File: src/rtl/irq_pkg.sv
// rtl/irq_pkg.sv - register map and field constants for the interrupt controller
package irq_pkg;
  localparam int ID_W = 5;

  localparam logic [2:0] IRQ_PENDING = 3'd0;
  localparam logic [2:0] IRQ_ENABLE  = 3'd1;
  localparam logic [2:0] IRQ_EDGE    = 3'd2;
  localparam logic [2:0] IRQ_CLAIM   = 3'd3;
  localparam logic [2:0] IRQ_CTRL    = 3'd4;

  localparam int CTRL_GIE    = 0;
  localparam int CLAIM_VALID = 31;
endpackage

File: src/rtl/irq_prio_enc.sv
// rtl/irq_prio_enc.sv - lowest-index-wins priority encoder over active sources
module irq_prio_enc
  import irq_pkg::*;
#(
  parameter int NUM_SRC = 8
) (
  input  logic [NUM_SRC-1:0] active_i,
  output logic               valid_o,
  output logic [ID_W-1:0]    id_o
);

  // Scan downward so the lowest set index is the last assignment made.
  always_comb begin
    valid_o = |active_i;
    id_o    = '0;
    for (int i = NUM_SRC - 1; i >= 0; i--) begin
      if (active_i[i]) id_o = ID_W'(i);
    end
  end

endmodule

File: src/rtl/irq_controller.sv
// rtl/irq_controller.sv - memory-mapped interrupt controller with edge/level capture and claim
module irq_controller
  import irq_pkg::*;
#(
  parameter int                 NUM_SRC     = 8,
  parameter int                 SYNC_STAGES = 2,
  parameter logic [NUM_SRC-1:0] EDGE_RESET  = '1
) (
  input  logic               clk,
  input  logic               resetq,
  input  logic               select,
  input  logic [3:0]         we,
  input  logic               rd,
  input  logic [2:0]         addr,
  input  logic [31:0]        wdata,
  output logic [31:0]        rdata,
  input  logic [NUM_SRC-1:0] irq_src,
  output logic               irq_out
);

  logic [NUM_SRC-1:0] src_s, rise, active, lane_mask, w1c, claim_clr;
  logic [NUM_SRC-1:0] prev_q, pending_q, pending_d, enable_q, enable_d, edge_q, edge_d;
  logic               gie_q, gie_d, irq_q, irq_d;
  logic [31:0]        rdata_q, rdata_d;
  logic               enc_valid, wr_en, rd_en, claim_rd;
  logic [ID_W-1:0]    enc_id;
  logic               unused_wdata;

  generate
    if (SYNC_STAGES == 0) begin : g_nosync
      assign src_s = irq_src;
    end else begin : g_sync
      logic [NUM_SRC-1:0] sync_q [SYNC_STAGES];
      always_ff @(posedge clk or negedge resetq) begin
        if (!resetq) begin
          for (int k = 0; k < SYNC_STAGES; k++) sync_q[k] <= '0;
        end else begin
          sync_q[0] <= irq_src;
          for (int k = 1; k < SYNC_STAGES; k++) sync_q[k] <= sync_q[k-1];
        end
      end
      assign src_s = sync_q[SYNC_STAGES-1];
    end
  endgenerate

  assign wr_en        = select && (we != 4'b0000);
  assign rd_en        = select && rd;
  assign claim_rd     = rd_en && (addr == IRQ_CLAIM);
  assign rise         = src_s & ~prev_q;
  assign active       = pending_q & enable_q;
  assign unused_wdata = ^wdata[31:NUM_SRC];

  irq_prio_enc #(.NUM_SRC(NUM_SRC)) u_prio (
    .active_i (active),
    .valid_o  (enc_valid),
    .id_o     (enc_id)
  );

  always_comb begin
    lane_mask = '0;
    w1c       = '0;
    claim_clr = '0;
    enable_d  = enable_q;
    edge_d    = edge_q;
    gie_d     = gie_q;
    for (int i = 0; i < NUM_SRC; i++) lane_mask[i] = we[i/8];
    if (wr_en) begin
      case (addr)
        IRQ_PENDING: w1c      = wdata[NUM_SRC-1:0] & lane_mask;
        IRQ_ENABLE:  enable_d = (enable_q & ~lane_mask) | (wdata[NUM_SRC-1:0] & lane_mask);
        IRQ_EDGE:    edge_d   = (edge_q & ~lane_mask) | (wdata[NUM_SRC-1:0] & lane_mask);
        IRQ_CTRL:    if (we[0]) gie_d = wdata[CTRL_GIE];
        default: ;
      endcase
    end
    for (int i = 0; i < NUM_SRC; i++) begin
      claim_clr[i] = claim_rd && enc_valid && (enc_id == ID_W'(i));
    end
    // Edge bits: a fresh rising edge beats any clear; level bits mirror the line.
    pending_d = (edge_q & (rise | (pending_q & ~(w1c | claim_clr)))) | (~edge_q & src_s);
    irq_d     = gie_q & (|active);
  end

  always_comb begin
    rdata_d = rdata_q;
    if (rd_en) begin
      rdata_d = '0;
      case (addr)
        IRQ_PENDING: rdata_d[NUM_SRC-1:0] = pending_q;
        IRQ_ENABLE:  rdata_d[NUM_SRC-1:0] = enable_q;
        IRQ_EDGE:    rdata_d[NUM_SRC-1:0] = edge_q;
        IRQ_CLAIM: begin
          rdata_d[CLAIM_VALID] = enc_valid;
          rdata_d[ID_W-1:0]    = enc_id;
        end
        IRQ_CTRL:    rdata_d[CTRL_GIE] = gie_q;
        default: ;
      endcase
    end
  end

  always_ff @(posedge clk or negedge resetq) begin
    if (!resetq) begin
      prev_q    <= '0;
      pending_q <= '0;
      enable_q  <= '0;
      edge_q    <= EDGE_RESET;
      gie_q     <= 1'b0;
      irq_q     <= 1'b0;
      rdata_q   <= '0;
    end else begin
      prev_q    <= src_s;
      pending_q <= pending_d;
      enable_q  <= enable_d;
      edge_q    <= edge_d;
      gie_q     <= gie_d;
      irq_q     <= irq_d;
      rdata_q   <= rdata_d;
    end
  end

  assign rdata   = rdata_q;
  assign irq_out = irq_q;

endmodule
File: config.mk
export PLATFORM = ihp-sg13g2
export DESIGN_NAME = irq_controller
export DESIGN_NICKNAME = d
export VERILOG_FILES = /design/src/rtl/irq_pkg.sv /design/src/rtl/irq_prio_enc.sv /design/src/rtl/irq_controller.sv
export SDC_FILE = /design/constraint.sdc
export NUM_CORES = 1
export LEC_CHECK = 0
export ABC_CLOCK_PERIOD_IN_PS = 2040
export BUFFER_PORTS_ARGS = -buffer_cell sg13g2_buf_2
export CAP_MARGIN = 25
export CORE_AREA = 22 22 116 119
export DETAILED_ROUTE_END_ITERATION = 7
export DIE_AREA = 0 0 138 141
export PLACE_DENSITY = 0.84
export SLEW_MARGIN = 20
export SYNTH_ARGS = -nofsm -noshare
export SYNTH_HDL_FRONTEND = slang
export SYNTH_SLANG_ARGS = --single-unit
File: constraint.sdc
create_clock -name clk -period 2.04 [get_ports clk]
set_input_delay 0.612 -clock clk [delete_from_list [all_inputs] [get_ports clk]]
set_output_delay 0.612 -clock clk [all_outputs]
set_load 0.1 [all_outputs]
==> results of run 1 <==
==> routing by layer <==
metal / vias up / GRT usage, % / share of wire, %
Metal5: - / 0 / 0.072
Metal4: 2 / 0.2449 / 2.5
Metal3: 42 / 9.912 / 45
Metal2: 843 / 15.28 / 53
Metal1: 1013 / - / -
==> registers in the layout, indices dropped and copies added, names as in the netlist <==
| signal | cells |
|---|---|
| src_s | 8 |
| rdata | 9 |
| enable_q | 8 |
| gie_q | 1 |
| g_sync.sync_q | 8 |
| irq_out | 1 |
| edge_q | 8 |
| pending_q | 8 |
| prev_q | 8 |
==> kinds of logic (layout without fill, tap and decap cells) <==
kind of cell    after synthesis  count (layout)
simple gates                 77              77
compound gates               63              63
flops                        59              59
buf+inv                      42              91
mux                           9               9
other cells                   1              23
==> report_power, final <==
part | total (mW) | internal, mW | switching [mW]
sequential | 1.83 | 1.74 | 0.0883
combinational | 0.502 | 0.170 | 0.332
clock | 0.921 | 0.597 | 0.324
==> stage by stage <==
| stage | instances | util [%] | total power [mW] |
|---|---|---|---|
| 3_5_place_dp | 300 | 57.68 | 2.341 |
| 3_3_place_gp | 300 | 57.68 | 2.318 |
| 2_1_floorplan | 273 | - | 2.216 |
| 6_report | 322 | 62.42 | 3.254 |
| 5_1_grt | 322 | 62.42 | 3.366 |
| 4_1_cts | 322 | 62.42 | 3.271 |
==> path summary, 6_finish.rpt <==
kind                                end  slack (ps)
hold / removal                 src_s[5]         190
hold reg to reg                src_s[5]         190
max in group asynchronous   enable_q[1]        1040
setup / recovery              rdata[31]         680
min in group asynchronous      src_s[5]         480
setup reg to reg           pending_q[4]         870
==> final cells by class <==
cell class,count,area (um2),area share [%]
clock buffer,17,391.9,7.098
clock inverter,5,27.22,0.4929
inverter,13,70.76,1.282
multi-input combinational,149,1508,27.31
sequential,59,2890,52.35
tie,23,166.9,3.023
timing repair buffer,56,466.3,8.446
==> placed cells by master (no fill, tap or decap), drive strengths merged, types with 11 or more instances in the layout <==
| cell type | instances |
|---|---|
| inv | 18 |
| tielo | 23 |
| dfrbpq | 59 |
| nor2b | 17 |
| a22oi | 17 |
| buf | 73 |
| nor2 | 11 |
| o21ai | 17 |
| a21oi | 20 |
| nand2 | 11 |
| nand2b | 19 |
==> flow_metrics.tcl, run 1 <==
set metrics [dict create \
    final-max-slew-violation-count 0 \
    unrepaired_setup_endpoints_after_global_routing "no" \
    top_level_ports 84 \
    cts_hold_buffers 0 \
    metal3_wirelength_um 3703 \
    netlist_top_cells_area "dfrbpq_1 (62%), buf_1 (4.2%), a22oi_1 (3.9%)" \
    final_hold_viol_count 0 \
    floorplan.initialDensity_pct 53.03 \
    grt_start_max_net_pins 17 \
    dr_iter_0_viols 113 \
    cts_buffer_depth 2 \
    detail_route.drc_violations 0 \
    avgViaCountPerCell 5.901 \
    critPathMaxStageDelay_ps 230 \
    first_pass_grt_wire_length_um 12670 \
    routed-wl-metal4_um 209 \
    fanout_violations 1 \
    timing.hold.worst.start "g_sync.sync_q[13]" \
    vdd.ir_drop.worst_mv 3.710 \
    finalCritPeriodShare_pct 66.75 \
    initial_antenna_violation_count 0 \
    area_growth_syn_to_layout_pct 17.72 \
    number_of_buffers_added_on_ports 33 \
    nets 370 \
    critical-path-top-delay-family "buffers and inverters" \
    die-height_um 141 \
    worst_path_arrival_ps 750 \
    dp_hpwl_um 6414 \
    r2r_depth 5 \
    metal2_length_um 4370 \
    postSynthCellCount 251 \
    tapCellCount 0 \
    postRouteAntennaNets 0 \
    min-delay-path-class "reg2reg" \
    synth.cells.most_frequent "dfrbpq_1 (59), buf_1 (27), a21oi_1 (20), nand2b_1 (19)" \
    instance_count_along_the_most_critical_hold_path 0 \
    routed_wire_length_per_instance_um 25.75 \
    slowest_stage "buf_2" \
    gr-usage-all-layers_pct 6.173 \
    antenna_cells_inserted 0 \
    design.die.area_mm2 0.01946 \
    ctsResizeCount 0 \
    worstPathMaxFanout 2 \
    aggregate_negative_setup_slack_ps 0 \
    synth_sequential_area_ratio_pct 61.63 \
    cell_with_the_most_instances_after_synthesis "dfrbpq_1" \
    max_clock_freq_ghz 0.7344 \
    path_cells "buf_2" \
    clock_sinks 59 \
    postSynthRegisterBits 59 \
    placeable_core_region_mm2 0.008845 \
    number_of_unique_standard_cell_types_used_by_synthesis 25 \
    cts_tree "done" \
    die_width_um 138 \
    simple_gate_fraction_of_synth_area_pct 14.93 \
    yosys-mux-area-fraction_pct 3.482 \
    critPathBufInv 1 \
    netlist.area_leader.share_pct 61.63 \
    yosysWarnings 1 \
    finClkSkew_ps 4.914 \
    place_worst_setup_slack_ps 384.1 \
    cellPowerDensity_mw_per_mm2 589.4 \
    power.leakage_nw 246.3 \
    end_kind "output pin" \
    drv_cap 0 \
    clk-insertion-delay-late_ps 330 \
    synth_xor_xnor_area_share_pct 0 \
    count_of_endpoints_failing_setup_in_the_final_report 0 \
    cts.root.buffer_cell "buf_4" \
    syn-cell-area_mm2 0.004690 \
    site_row_count 25 \
    synth_comb_area_leader "simple AND/OR/NAND/NOR gates" \
    h-tree-depth 4 \
    first_pass_iters 4 \
    postSynthAreaPerCell_um2 18.69 \
    period_needed_ps 1362 \
    fill_cells 425 \
    layout_setup_ws_ps 678.3 \
    postSynth.topFlopCell "dfrbpq_1" \
    via_count 1900 \
    grt_pass1_vias 1949 \
    clock_slew_at_reported_path_ffs_ps 30 \
    worst-setup-path-type "reg2out" \
    final_layout_size_suffix_gt1_share_pct 17.08 \
    cts-buffers-inserted 17 \
    synth-compound-area-share_pct 13.72 \
    critical_path_required_ps 1430 \
    place_area_mm2 0.005102 \
    synthDominantAreaCellType "dfrbpq_1" \
    final_design_area_no_fill_mm2 0.005521 \
    violated_checks "fanout limit" \
    run_status "finished with violations" \
    relSlewSlack_pct 88.26 \
    routed_wl_um 8290 \
    routability_cong 0.5379 \
    rr_startpoint "enable_q[2]" \
    gr-total-overflow 0 \
    cts_setup_buffers 0 \
    worst_hold_slack_ps 192.4 \
    cp_num_cells 1 \
    startpoint "rdata[31]" \
    tightest_slew_ps 294.4 \
    crit_path_start_kind "flop" \
]
(Power assumes the default switching activity.)
==> run 2, diff against run 1 <==
--- a/config.mk
+++ b/config.mk
@@ -5,13 +5,13 @@
 export SDC_FILE = /design/constraint.sdc
 export NUM_CORES = 1
 export LEC_CHECK = 0
-export ABC_CLOCK_PERIOD_IN_PS = 2040
+export ABC_CLOCK_PERIOD_IN_PS = 1200
 export BUFFER_PORTS_ARGS = -buffer_cell sg13g2_buf_2
 export CAP_MARGIN = 25
-export CORE_AREA = 22 22 116 119
+export CORE_AREA = 22 22 123 126
 export DETAILED_ROUTE_END_ITERATION = 7
-export DIE_AREA = 0 0 138 141
-export PLACE_DENSITY = 0.84
+export DIE_AREA = 0 0 145 148
+export PLACE_DENSITY = 0.77
 export SLEW_MARGIN = 20
 export SYNTH_ARGS = -nofsm -noshare
 export SYNTH_HDL_FRONTEND = slang
==> constraint.sdc (replaced) <==
create_clock -name clk -period 1.2 [get_ports clk]
set_input_delay 0.36 -clock clk [delete_from_list [all_inputs] [get_ports clk]]
set_output_delay 0.36 -clock clk [all_outputs]
set_load 0.1 [all_outputs]
==> run 2 against run 1 <==
The flow still finishes with violations (fanout limit); clock power up 70%; count of clock-buffer cells in the layout unchanged; global-route usage fell by 0.67 points; worst setup slack worse by 590 ps; clock skew hardly changed; routed wire length shrank 2.4%; sequential cell count unchanged; die area increased by 10%; worst hold slack lost 78 ps; first-iteration DRC count shrank 3.5%; combinational power rose by 73%; non-clock buffer count grew 12; critical path type is now reg2reg; critical endpoint is now pending_q[4]; largest power group unchanged.
==> flow_metrics.tcl, run 2 (synthesis gave the netlist of run 1 again) <==
set metrics [dict create \
    relSlewSlack_pct 88.63 \
    number_of_buffers_added_on_ports 33 \
    worst_hold_slack_ps 114.6 \
    finClkSkew_ps 4.833 \
    final-max-slew-violation-count 0 \
    area_growth_syn_to_layout_pct 22.59 \
    violated_checks "fanout limit" \
    cellPowerDensity_mw_per_mm2 965.1 \
    rr_startpoint "enable_q[2]" \
    share_comb_of_total_power_pct 15.6 \
    tapCellCount 0 \
    max_clock_freq_ghz 0.8986 \
    min-delay-path-class "in2reg" \
    final_hold_viol_count 0 \
    ctsResizeCount 0 \
    worstPathMaxFanout 7 \
    routed_wire_length_per_instance_um 24.24 \
    avgViaCountPerCell 5.719 \
    fanout_violations 1 \
    p_seq_share_pct 56.0 \
    ff2ff_setup_slack_ps 90 \
    dp_cells 312 \
    finalCritPeriodShare_pct 92.74 \
    placeable_core_region_mm2 0.01029 \
    site_row_count 27 \
    clock_sinks 59 \
    first_pass_grt_wire_length_um 12790 \
    cts_hold_buffers 0 \
    routed_wl_um 8095 \
    die-height_um 148 \
    timing.hold.worst.start "irq_src[7]" \
    nets 382 \
    via_count 1910 \
    tightest_slew_ps 285.1 \
    unrepaired_setup_endpoints_after_global_routing "no" \
    cts_tree "done" \
    max_ffs_per_register 9 \
    clock_slew_at_reported_path_ffs_ps 30 \
    first_pass_iters 4 \
    critical_path_required_ps 1410 \
    layout_setup_ws_ps 87.13 \
    power.clock.fraction_pct 28.3 \
    fill_cells 544 \
    top_level_ports 84 \
    gr-usage-all-layers_pct 5.505 \
    antenna_cells_inserted 0 \
    place_worst_setup_slack_ps -120.0 \
    grt_pass1_vias 1993 \
    power.leakage_nw 324.9 \
    cts_buffer_depth 2 \
    switching_pwr_mw 1.261 \
    startpoint "enable_q[2]" \
    dp_hpwl_um 6204 \
    swShare_pct 22.73 \
    most-common-layout-cells "dfrbpq_1 (59), buf_2 (40), tielo (23), buf_8 (23), a21oi_1 (20)" \
    metal3_wirelength_um 3802 \
    clk-insertion-delay-late_ps 330 \
    end_kind "flop" \
    dr_iter_0_viols 109 \
    h-tree-depth 4 \
    routed-wl-metal4_um 150 \
    gr-total-overflow 0 \
    aggregate_negative_setup_slack_ps 0 \
    initial_antenna_violation_count 0 \
    die_width_um 145 \
    grt_start_max_net_pins 17 \
    cts.root.buffer_cell "buf_4" \
    worst-setup-path-type "reg2reg" \
    floorplan.initialDensity_pct 45.59 \
    period_needed_ps 1113 \
    final_layout_size_suffix_gt1_share_pct 21.26 \
    routability_cong 0.5255 \
    detail_route.drc_violations 0 \
    p_int_mw 4.288 \
    crit_path_start_kind "flop" \
    count_of_endpoints_failing_setup_in_the_final_report 0 \
    cts-buffers-inserted 17 \
    run_status "finished with violations" \
    metal2_length_um 4142 \
    post_layout_nonfiller_instances 334 \
    final_common_cell "dfrbpq_1" \
    worst_path_arrival_ps 1330 \
    postRouteAntennaNets 0 \
    drv_cap 0 \
    cts_setup_buffers 0 \
    design.die.area_mm2 0.02146 \
    vdd.ir_drop.worst_mv 5.664 \
    report.power.total_mw 5.549 \
]
## run 2: metal layers
layer / up-vias / track usage, % / part of all wire (%)
Metal4: 0 / 0 / 1.9
Metal1: 1034 / - / -
Metal5: - / 0 / 0
Metal3: 31 / 9.239 / 47
Metal2: 845 / 13.30 / 51
## run 2: worst paths after layout
kind	cells past startpoint	end
max in group asynchronous	3	pending_q[2]
worst min register to register	0	src_s[0]
worst max register to register	5	pending_q[4]
worst min-delay path	1	g_sync.sync_q[15]
worst max-delay path	5	pending_q[4]
min in group asynchronous	1	g_sync.sync_q[14]
## run 2: critical path, stage by stage (launching register included)
cell	delay, ps
dfrbpq_1	250
a22oi_1	120
and2_1	100
a221oi_1	250
a221oi_1	150
a21o_1	130
## run 2: layout make-up
class                   instances  area [um2]  area share (%)
clock inverters                 5       27.22          0.4733
inverters                      13       70.76           1.231
repair buffers                 68       694.9           12.09
tie cells                      23       166.9           2.903
flip-flops and latches         59        2890           50.27
clock buffers                  17       391.9           6.816
multi-input cells             149        1508           26.22
## run 2: stage by stage
step	util, %	instance area (um2)
final	55.89	5750
after global routing	55.89	5750
after CTS	55.89	5750
after detailed placement	51.82	5331
after global placement	51.82	5331
after floorplan	-	4850
## run 2: power groups by stage
stage | clock network (mW) | logic, mW | registers [mW]
6_report | 1.57 | 0.867 | 3.11
3_3_place_gp | 0 | 0.848 | 3.12
5_1_grt | 1.69 | 0.933 | 3.14
3_5_place_dp | 0 | 0.862 | 3.13
4_1_cts | 1.61 | 0.865 | 3.11
2_1_floorplan | 0 | 0.516 | 3.25
==> run 3, diff against run 2 <==
--- a/config.mk
+++ b/config.mk
@@ -12,6 +12,7 @@
 export DETAILED_ROUTE_END_ITERATION = 7
 export DIE_AREA = 0 0 145 148
 export PLACE_DENSITY = 0.77
+export SETUP_SLACK_MARGIN = 0.2
 export SLEW_MARGIN = 20
 export SYNTH_ARGS = -nofsm -noshare
 export SYNTH_HDL_FRONTEND = slang
==> run 3 against run 2 <==
The flow still finishes with violations (fanout limit); total power increased by 4.9%; clock skew grew 3.3 ps; critical endpoint is now pending_q[7]; non-clock buffer count is 17 higher; critical path type unchanged; sequential share of layout area is 3.8 points lower; worst hold slack better by 3.2 ps; final cell count increased by 5.1%; clock power is essentially flat.
==> flow_metrics.tcl, run 3 (synthesis gave the netlist of run 1 again) <==
set metrics [dict create \
    final_core_util_pct 61.16 \
    via_count 1987 \
    count_of_endpoints_failing_setup_in_the_final_report 0 \
    crit_path_start_kind "flop" \
    routed_wire_length_per_instance_um 25.60 \
    tapCellCount 0 \
    max_ffs_per_register 9 \
    dp_cells 310 \
    final_layout_size_suffix_gt1_share_pct 27.07 \
    cts_buffer_depth 2 \
    vdd.ir_drop.worst_mv 6.726 \
    final_hold_viol_count 0 \
    first_pass_iters 4 \
    gr-usage-all-layers_pct 5.945 \
    clk-insertion-delay-late_ps 330 \
    slowest_stage "dfrbpq_1" \
    number_of_buffers_added_on_ports 33 \
    final-max-slew-violation-count 0 \
    period_needed_ps 1056 \
    cts_tree "done" \
    site_row_count 27 \
    floorplan.initialDensity_pct 45.59 \
    metal2_length_um 4926 \
    multi_input_comb_area_mm2 0.001559 \
    placeable_core_region_mm2 0.01029 \
    drv_cap 0 \
    final_common_cell "dfrbpq_1" \
    unrepaired_setup_endpoints_after_global_routing "yes" \
    dp_hpwl_um 6436 \
    post_layout_nonfiller_instances 351 \
    seq_area_mm2 0.002923 \
    dr_iter_0_viols 87 \
    rr_startpoint "enable_q[4]" \
    max_clock_freq_ghz 0.9466 \
    clock_slew_at_reported_path_ffs_ps 30 \
    detail_route.drc_violations 0 \
    design.die.area_mm2 0.02146 \
    cts_hold_buffers 0 \
    power.leakage_nw 307.1 \
    grt_pass1_vias 2057 \
    antenna_cells_inserted 0 \
    die-height_um 148 \
    path_cells "a22oi_1 > nand2b_1 > nor3_2 > nor2b_1 > o21ai_1" \
    clock_sinks 59 \
    die_width_um 145 \
    r2r_depth 5 \
    area_growth_syn_to_layout_pct 34.16 \
    critPathMaxStageDelay_ps 200 \
    fill_cells 497 \
    postRouteAntennaNets 0 \
    run_status "finished with violations" \
    worst_path_arrival_ps 1260 \
    r2r_end "pending_q[7]" \
    aggregate_negative_setup_slack_ps 0 \
    cts.root.buffer_cell "buf_4" \
    routed_wl_um 8987 \
    routed-wl-metal4_um 235 \
    h-tree-depth 4 \
    initial_antenna_violation_count 0 \
    critical_path_required_ps 1400 \
    finClkSkew_ps 8.133 \
    ff2ff_setup_slack_ps 140 \
    tightest_slew_ps 227.9 \
    worst-setup-path-type "reg2reg" \
    min-delay-path-class "in2reg" \
    gr-total-overflow 0 \
    metal3_wirelength_um 3825 \
    timing.hold.worst.start "irq_src[6]" \
    worstPathMaxFanout 4 \
    endpoint_of_the_worst_hold_timing_path "g_sync.sync_q[14]" \
    finalCritPeriodShare_pct 88.04 \
    fanout_violations 1 \
    top_level_ports 84 \
    instance_count_along_the_most_critical_hold_path 1 \
    cts-buffers-inserted 17 \
    violated_checks "fanout limit" \
    nets 399 \
    avgViaCountPerCell 5.661 \
    grt_start_max_net_pins 17 \
    most-common-layout-cells "dfrbpq_1 (41), buf_1 (40), buf_2 (28)" \
    routability_cong 0.5348 \
    relSlewSlack_pct 90.91 \
    end_kind "flop" \
    first_pass_grt_wire_length_um 13720 \
    cellPowerDensity_mw_per_mm2 925.6 \
]
-- run 3: routing by layer --
metal / track usage (%) / part of all wire, %
Metal3: 9.045 / 43
Metal4: 0 / 2.6
Metal2: 15.64 / 55
Metal5: 0 / 0
-- run 3: layout make-up --
cell class / instances / share of cell area [%]
multi-input cells: 149 / 24.77
clock inverters: 5 / 0.4325
tie cells: 23 / 2.653
inverters: 13 / 1.125
clock buffers: 17 / 6.228
flip-flops and latches: 59 / 46.45
repair buffers: 85 / 18.34
-- run 3: how the worst max path moves through the flow --
stage	from	to	slack (ps)	depth (start not counted)
6_report	enable_q[4]	pending_q[7]	140	5
5_1_grt	pending_q[5]	pending_q[7]	120	5
4_1_cts	rdata[7]	rdata[7]	190	1
3_5_place_dp	addr[1]	pending_q[4]	-60	6
3_3_place_gp	addr[1]	pending_q[6]	-60	6
2_1_floorplan	addr[1]	pending_q[6]	150	5
-- run 3: timing repair --
item | CTS | global route
setup buffers | 8 | 11
setup endpoints to repair | 14 | 14
pin swaps | 2 | 13
resized for setup | 42 | 9
-- run 3: worst max-delay path, delay by kind of cell, from the launching register on --
kind	cells	cell delay (ps)
simple gates	3	450
compound gates	2	290
flops	1	200
-- run 3: through the flow --
step	worst slack (ps)	instance area [um2]	hold slack (ps)	total power, mW
3_3_place_gp	-62.13	5338	183.6	3.976
2_1_floorplan	145.6	4893	183.6	3.779
3_5_place_dp	-60.25	5338	184.2	4.002
5_1_grt	119.0	6292	78.74	6.037
6_report	143.5	6292	117.8	5.824
4_1_cts	186.8	6156	105.0	5.769
-- run 3: power breakdown --
group          internal, mW  switching, mW
Clock                  1.01          0.555
Combinational         0.489          0.609
Sequential             2.99          0.168
